--- config.mk ---
export PLATFORM = asap7
export DESIGN_NAME = if_stage
export DESIGN_NICKNAME = d
export VERILOG_FILES = /design/src/rtl/if_stage.sv
export SDC_FILE = /design/constraint.sdc
export NUM_CORES = 1
export LEC_CHECK = 0
export BUFFER_PORTS_ARGS = -buffer_cell BUFx2_ASAP7_75t_R
export CAP_MARGIN = 5
export CORE_UTILIZATION = 46
export CORNER = TC
export CTS_CLUSTER_DIAMETER = 15
export DETAILED_ROUTE_END_ITERATION = 10
export GPL_TIMING_DRIVEN = 0
export PLACE_DENSITY = 0.74
export SLEW_MARGIN = 20
export SYNTH_ARGS = -nofsm -noshare
export SYNTH_HDL_FRONTEND = slang
export SYNTH_SLANG_ARGS = --single-unit
--- constraint.sdc ---
# times in ps, capacitances in fF
create_clock -name clk_i -period 750 [get_ports clk_i]
set_clock_uncertainty 15 [all_clocks]
set_input_delay 150 -clock clk_i [delete_from_list [all_inputs] [get_ports clk_i]]
set_output_delay 150 -clock clk_i [all_outputs]
set_load 0.5 [all_outputs]
--- src/rtl/if_stage.sv ---
// Instruction-fetch stage: owns the PC, reads instruction memory combinationally and
// registers the fetched word into IF/ID, with stall, redirect, halt and fault handling.
module if_stage #(
  parameter int unsigned IMEM_DEPTH = 256,
  parameter logic [31:0] RESET_PC   = 32'h0000_0000
) (
  input  logic        clk_i,
  input  logic        rst_i,
  input  logic        stall_i,
  input  logic        redirect_valid_i,
  input  logic [31:0] redirect_pc_i,
  output logic [31:0] imem_addr_o,
  input  logic [31:0] imem_data_i,
  output logic [31:0] pc_o,
  output logic        ifid_valid_o,
  output logic [31:0] ifid_instr_o,
  output logic [31:0] ifid_pc_plus4_o,
  output logic        halted_o,
  output logic        fault_o,
  output logic [31:0] fetch_count_o
);

  typedef enum logic [1:0] {BOOT, RUN, HALT, FAULT} state_e;

  localparam logic [31:0] PC_LIMIT = 32'(IMEM_DEPTH * 4);

  state_e      state_q, state_d;
  logic [31:0] pc_q, pc_d;
  logic        valid_q, valid_d;
  logic [31:0] instr_q, instr_d;
  logic [31:0] pc4_q, pc4_d;
  logic        halted_q, halted_d;
  logic        fault_q, fault_d;
  logic [31:0] count_q, count_d;

  logic [31:0] pc_plus4;
  logic        redirect_aligned;
  logic        pc_in_range;
  logic        target_in_range;

  assign pc_plus4         = pc_q + 32'd4;
  assign redirect_aligned = (redirect_pc_i[1:0] == 2'b00);
  assign pc_in_range      = (pc_q < PC_LIMIT);
  assign target_in_range  = (redirect_pc_i < PC_LIMIT);

  always_ff @(posedge clk_i) begin
    if (rst_i) begin
      state_q  <= BOOT;
      pc_q     <= RESET_PC;
      valid_q  <= 1'b0;
      instr_q  <= 32'h0;
      pc4_q    <= 32'h0;
      halted_q <= 1'b0;
      fault_q  <= 1'b0;
      count_q  <= 32'h0;
    end else begin
      state_q  <= state_d;
      pc_q     <= pc_d;
      valid_q  <= valid_d;
      instr_q  <= instr_d;
      pc4_q    <= pc4_d;
      halted_q <= halted_d;
      fault_q  <= fault_d;
      count_q  <= count_d;
    end
  end

  always_comb begin
    state_d = state_q;
    case (state_q)
      BOOT: state_d = RUN;
      RUN: begin
        if (redirect_valid_i)  state_d = redirect_aligned ? RUN : FAULT;
        else if (stall_i)      state_d = RUN;
        else if (!pc_in_range) state_d = HALT;
      end
      HALT: begin
        if (redirect_valid_i) begin
          if (!redirect_aligned)    state_d = FAULT;
          else if (target_in_range) state_d = RUN;
        end
      end
      default: state_d = FAULT;
    endcase
  end

  // Datapath next-state; every non-fetching path flushes IF/ID so instr reads 0 when invalid.
  always_comb begin
    pc_d     = pc_q;
    valid_d  = 1'b0;
    instr_d  = 32'h0;
    pc4_d    = 32'h0;
    halted_d = halted_q;
    fault_d  = fault_q;
    count_d  = count_q;
    case (state_q)
      RUN: begin
        if (redirect_valid_i) begin
          if (redirect_aligned) pc_d = redirect_pc_i;
          else                  fault_d = 1'b1;
        end else if (stall_i) begin
          valid_d = valid_q;
          instr_d = instr_q;
          pc4_d   = pc4_q;
        end else if (!pc_in_range) begin
          halted_d = 1'b1;
        end else begin
          valid_d = 1'b1;
          instr_d = imem_data_i;
          pc4_d   = pc_plus4;
          pc_d    = pc_plus4;
          count_d = count_q + 32'd1;
        end
      end
      HALT: begin
        if (redirect_valid_i) begin
          if (!redirect_aligned) begin
            fault_d = 1'b1;
          end else if (target_in_range) begin
            pc_d     = redirect_pc_i;
            halted_d = 1'b0;
          end
        end
      end
      default: ;
    endcase
  end

  assign imem_addr_o     = {pc_q[31:2], 2'b00};
  assign pc_o            = pc_q;
  assign ifid_valid_o    = valid_q;
  assign ifid_instr_o    = instr_q;
  assign ifid_pc_plus4_o = pc4_q;
  assign halted_o        = halted_q;
  assign fault_o         = fault_q;
  assign fetch_count_o   = count_q;

endmodule

==> metrics, run 1 <==
gpl congestion=0.577; overall die height=15.7 um; number of primary I/O pins=231; maximum operating frequency=2590 MHz; multi-input gate area in the final layout=41.6 um^2; global-route wire length before repair=3160 um; Worst setup SP type=primary input; P&R area growth vs syn=25.2%; number of buffers inserted by port buffering=205; cell with the most instances after synthesis=INVx1; wire length after detailed routing=2060 um; transition time at the pin with the least slew margin=70.0 ps; critical path fanouts, max=10; Clock Tree Root=BUFx4; Period minus WS final=386 ps; Pleak=0.113 uW; status=complete, no violations; proportion of netlist area held by the largest area contributor=37.9%; TritonCTS clock tree=built; class of the tightest hold or removal check=reg -> reg; cell types with the highest counts after synthesis=INVx1, DFFHQNx1, BUFx2, AND2x2, AND3x1; Hold Violations, Final=0; vias in the first global route=6306; Async S/R FF share, synth=0%; CP arrival=424 ps; share of the yosys chip area belonging to registers=37.9%; area used by sequential logic in the layout=32.7 um^2; # hold bufs at CTS=0; average detailed-routed wire length per instance=1.91 um; maximum number of buffers from clock root to sink=2; number of rows in the core area=50; final critical-path share of the clock period=51.4%; final count of pins violating max slew=0; kind of end point of the critical path=flop; hold path startpoint=fault_o; Max H-tree Level=3; launch instance of the worst register-to-register path=pc_o[31]; Skew-Pair Late Insertion Delay=69 ps; Syn Inst Count=737; Floorplan Core Area=184 um^2; Chip Width=15.7 um; number of fill cells in the layout=1065; initial DRC count=136; relative slew slack=78.1%; max-capacitance violation count=0; half-perimeter wire length of the detailed placement result=1650 um; Mapped Area=86.2 um^2; power density over cell area=4010 nW/um^2; Top FF cell, synth=DFFHQNx1; DRC Markers=0; worst reg-to-reg setup slack=388 ps; endpoints failing setup=0; Tot GR Track Use=9.96%; worst slack on hold paths=37.9 ps; cells resized by post-CTS repair=0; number of standard cells in the layout, taps in and fillers out=1079; area leader, netlist=DFFHQNx1; Remaining Overflow, GRT=0; Reg clk slew, reported paths=32 ps; sink count of the clock tree=112; layout cell share with drive strength beyond 1=47.1%; unrepaired setup endpoints after global routing=false; number of cell instances on the worst register-to-register path=8; Placed Instances=1064; Antenna Nets Post-Route=0; R2R Path End=ifid_instr_o[14]; synthesis-stage register bit count=112; Yosys warnings=1; Tot Pwr=433 uW; Mapped Avg Cell Area=0.117 um^2; clock buffers created by TritonCTS=9; antenna diode count=0; starting density of the core=46.7%; via count normalized by instance count=6.51; Hold Path Sink=fault_o; maximum number of pins on one net before global-route repair=18; Peak VDD IR=1.61 mV; floorplan die area=246 um^2; hold depth=1; cell types with the largest area share after synthesis=DFFHQNx1, AND2x2, AND3x1, BUFx2, INVx1; DR pass1 iterations=5; final sum of negative setup slack=0 ps; total via count after detailed routing=7021; required time of the critical path=789 ps; Final #Nets=1043; Worst Setup Path Type=in -> reg; post-CTS setup buffers=0; number of distinct library cells after synthesis=34
==> logic make-up after synthesis <==
family,synth area share (%)
simple gates,30.3
buf+inv,13.9
compound gates,13.7
flops,37.9
xor+xnor,4.21
other cells,0.0507
==> per-layer routing <==
layer,vias up,global-route usage (%),wire (um)
M7,-,0,0
M6,0,0,0
M5,0,3.60,97
M4,94,4.30,293
M3,525,17.4,843
M2,3582,23.9,828
M1,2820,-,-
==> flip-flops by register name, summed over array words and instances, names as in the netlist <==
name,count
fault_o,1
fetch_count_o,32
halted_o,1
ifid_instr_o,32
ifid_pc_plus4_o,11
ifid_valid_o,1
pc_o,32
state_q,2
==> report_power, final <==
group	switching (uW)	internal, uW	leakage [uW]
Combinational	51.4	52.7	0.0846
Sequential	5.27	184	0.0246
Clock	59.1	79.5	0.00421
==> cells in the final DEF, fill, tap and decap left out, drive strengths merged <==
cell    netlist  routed
XOR2          1       1
OR3          28      28
NOR3          2       2
AND4         20      20
OA211        10      10
AO31          1       1
AO32          4       4
OR2           8       8
AND2         83      83
AOI211        1       1
BUF          91     311
DFFHQN      112     112
OR4          22      22
OA31          2       2
OR5          15      15
XNOR2        21      21
AND3         73      73
INV         118     118
OA21         28      28
NAND2        13      13
NAND3         2       2
OAI21        13      13
AND5          2       2
NOR2         11      11
TIELO         1      23
AOI21         5       5
AO21         50      50
==> stage by stage <==
step / utilization, % / instance area, um^2 / setup WS, ps
global route: 58.5 / 108 / 359
floorplan: - / 87.2 / 334
global placement: 56.9 / 105 / 296
finish: 58.5 / 108 / 364
CTS: 58.5 / 108 / 371
detailed placement: 56.9 / 105 / 294
==> how the worst max path moves through the flow <==
stage | from | end | slack (ps) | depth (start not counted)
floorplan | stall_i | fetch_count_o[22] | 334 | 8
global placement | redirect_pc_i[26] | pc_o[11] | 296 | 8
detailed placement | redirect_pc_i[26] | pc_o[11] | 294 | 8
CTS | pc_o[9] | pc_o[9] | 371 | 3
global route | pc_o[9] | pc_o[9] | 359 | 3
finish | redirect_pc_i[26] | pc_o[11] | 364 | 8
==> worst max-delay path, cell delays in order <==
cell	delay, ps
BUFx2	17
OR4x1	41
OR5x1	52
NOR3x1	31
AOI21x1	35
BUFx2	46
NAND2x1	17
AND4x1	32
==> layout make-up <==
| cell class | instances | area share [%] |
|---|---|---|
| plain buffers | 91 | 6.25 |
| clock buffers | 15 | 2.69 |
| inverters | 118 | 4.81 |
| multi-input cells | 415 | 38.5 |
| flip-flops and latches | 112 | 30.3 |
| well taps | 100 | 2.70 |
| tie cells | 23 | 0.932 |
| repair buffers | 205 | 13.8 |
No activity file was read; power rests on OpenSTA's default activity.
==> run 2, diff against run 1 <==
PLACE_DENSITY = 0.77   (was 0.74)
clock period = 350 ps   (was 750 ps; I/O delays follow)
==> run 2 against run 1 <==
Against the previous run:
- global-route usage is 0.078 points higher
- combinational power increased by 120%
- cell area grew 1.1%
- critical path type is now reg -> reg
==> metrics, run 2 (same netlist as run 1, synthesis figures left out) <==
status=complete, no violations; final critical-path share of the clock period=98.4%; TritonCTS clock tree=built; P&R area growth vs syn=26.5%; required time of the critical path=391 ps (-398 ps); maximum operating frequency=2900 MHz; # hold bufs at CTS=0 (unchanged); worst slack on hold paths=4.42 ps (-33.5 ps); Floorplan Core Area=184 um^2 (unchanged); number of primary I/O pins=231 (unchanged); number of fill cells in the layout=1052 (-1.2%); DR pass1 iterations=5 (unchanged); number of cell instances on the worst register-to-register path=7 (-1); DRC Markers=0 (unchanged); Hold Path Sink=pc_o[2]; half-perimeter wire length of the detailed placement result=1650 um (about the same); launch instance of the worst register-to-register path=pc_o[28]; unrepaired setup endpoints after global routing=true; total via count after detailed routing=7103 (+1.2%); Pleak=0.116 uW (+2.5%); Worst setup SP type=flop; worst reg-to-reg setup slack=6 ps (-382 ps); Worst Setup Path Type=reg -> reg; most used cells in the layout excluding fill and tap cells=BUFx2, INVx1, DFFHQNx1, AND2x2, AND3x1; transition time at the pin with the least slew margin=68.4 ps (-1.56 ps); vias in the first global route=6504 (+3.1%); R2R Path End=fetch_count_o[22]; maximum number of buffers from clock root to sink=2 (unchanged); Util after Layout=59.1% (+0.62 points); Reg clk slew, reported paths=33 ps (about the same); number of rows in the core area=50 (unchanged); class of the tightest hold or removal check=in -> reg; Chip Width=15.7 um (unchanged); most common cell after layout, fill and taps aside=BUFx2; area used by sequential logic in the layout=32.7 um^2 (unchanged); Clock Tree Root=BUFx4; final sum of negative setup slack=0 ps (unchanged); Hold Violations, Final=0 (unchanged); Peak VDD IR=2.83 mV (+76%); Antenna Nets Post-Route=0 (unchanged); antenna diode count=0 (unchanged); via count normalized by instance count=6.46 (-0.67%); power density over cell area=7950 nW/um^2 (+98%); Tot GR Track Use=10.0% (+0.078 points); max-capacitance violation count=0 (unchanged); post-route cell area=109 um^2 (+1.1%); endpoints failing setup=0 (unchanged); layout cell share with drive strength beyond 1=48.6% (+1.6 points); number of buffers inserted by port buffering=205 (unchanged); clock buffers created by TritonCTS=9 (unchanged); final count of pins violating max slew=0 (unchanged); Final #Nets=1062 (+1.8%); CP arrival=385 ps (-39 ps); maximum number of pins on one net before global-route repair=18 (unchanged); average detailed-routed wire length per instance=1.93 um (+0.70%); Skew-Pair Late Insertion Delay=68 ps (about the same); wire length after detailed routing=2120 um (+2.6%); hold depth=2 (+1); overall die height=15.7 um (unchanged); Period minus WS final=344 ps; gpl congestion=0.566 (-1.9%); starting density of the core=46.7% (unchanged); cell area after placement=105 um^2 (unchanged); sink count of the clock tree=112 (unchanged); hold path startpoint=redirect_pc_i[2]; global-route wire length before repair=3180 um (+0.66%); critical path fanouts, max=10 (unchanged); Max H-tree Level=3 (unchanged); Remaining Overflow, GRT=0 (unchanged); relative slew slack=78.6% (+0.49 points); floorplan die area=246 um^2 (unchanged); kind of end point of the critical path=flop; multi-input gate area in the final layout=41.8 um^2 (+0.56%); initial DRC count=136 (unchanged)
-- run 2: power by group --
group          internal [uW]  switching (uW)
clock network            101             128
registers                395            10.5
logic                    120             113
total                    616             251
-- run 2: critical path, cell delays in order, from the launching register on --
cell      delay [ps]
DFFHQNx1          69
AND4x1            35
AND5x1            56
NAND3x2           25
BUFx4f            33
OR4x1             50
OAI21x1           17
AND3x1            26
-- run 2: layout make-up --
cell class | instances | area share [%]
Tie cell | 23 | 0.922
Timing Repair Buffer | 224 | 15.3
Sequential cell | 112 | 29.9
Clock inverter | 3 | 0.200
Buffer | 91 | 6.27
Tap cell | 100 | 2.67
Multi-Input combinational cell | 415 | 38.3
Inverter | 118 | 4.76
Clock buffer | 13 | 1.64
-- run 2: metal layers --
layer,vias up,global-route usage [%],share of wire [%],wire length [um]
M1,2858,-,-,-
M2,3618,23.1,39,815
M3,515,18.3,42,895
M4,112,4.38,15,307
M5,0,3.55,4.6,97
M6,0,0,0,0
M7,-,0,0,0
-- run 2: repair_timing --
action                                 4_1_cts  5_1_grt
endpoints found under the hold margin        0        0
setup buffers                                7       12
resized for setup                            2        7
pin swaps                                    0        8
setup endpoints to repair                   20       30
-- run 2: through the flow --
stage	setup slack, ps	instances	total power [uW]
finish	5.73	1099	868
global route	-3.33	1099	889
CTS	1.49	1087	865
detailed placement	-25.7	1064	646
global placement	-24.6	1064	646
floorplan	14.0	759	589
-- run 2: how the worst max path moves through the flow --
stage,start,slack [ps],end
finish,pc_o[28],6,fetch_count_o[22]
global route,fetch_count_o[8],-3,fetch_count_o[21]
CTS,pc_o[16],1,ifid_instr_o[14]
detailed placement,redirect_pc_i[10],-26,pc_o[11]
global placement,redirect_pc_i[10],-25,pc_o[11]
floorplan,stall_i,14,fetch_count_o[22]
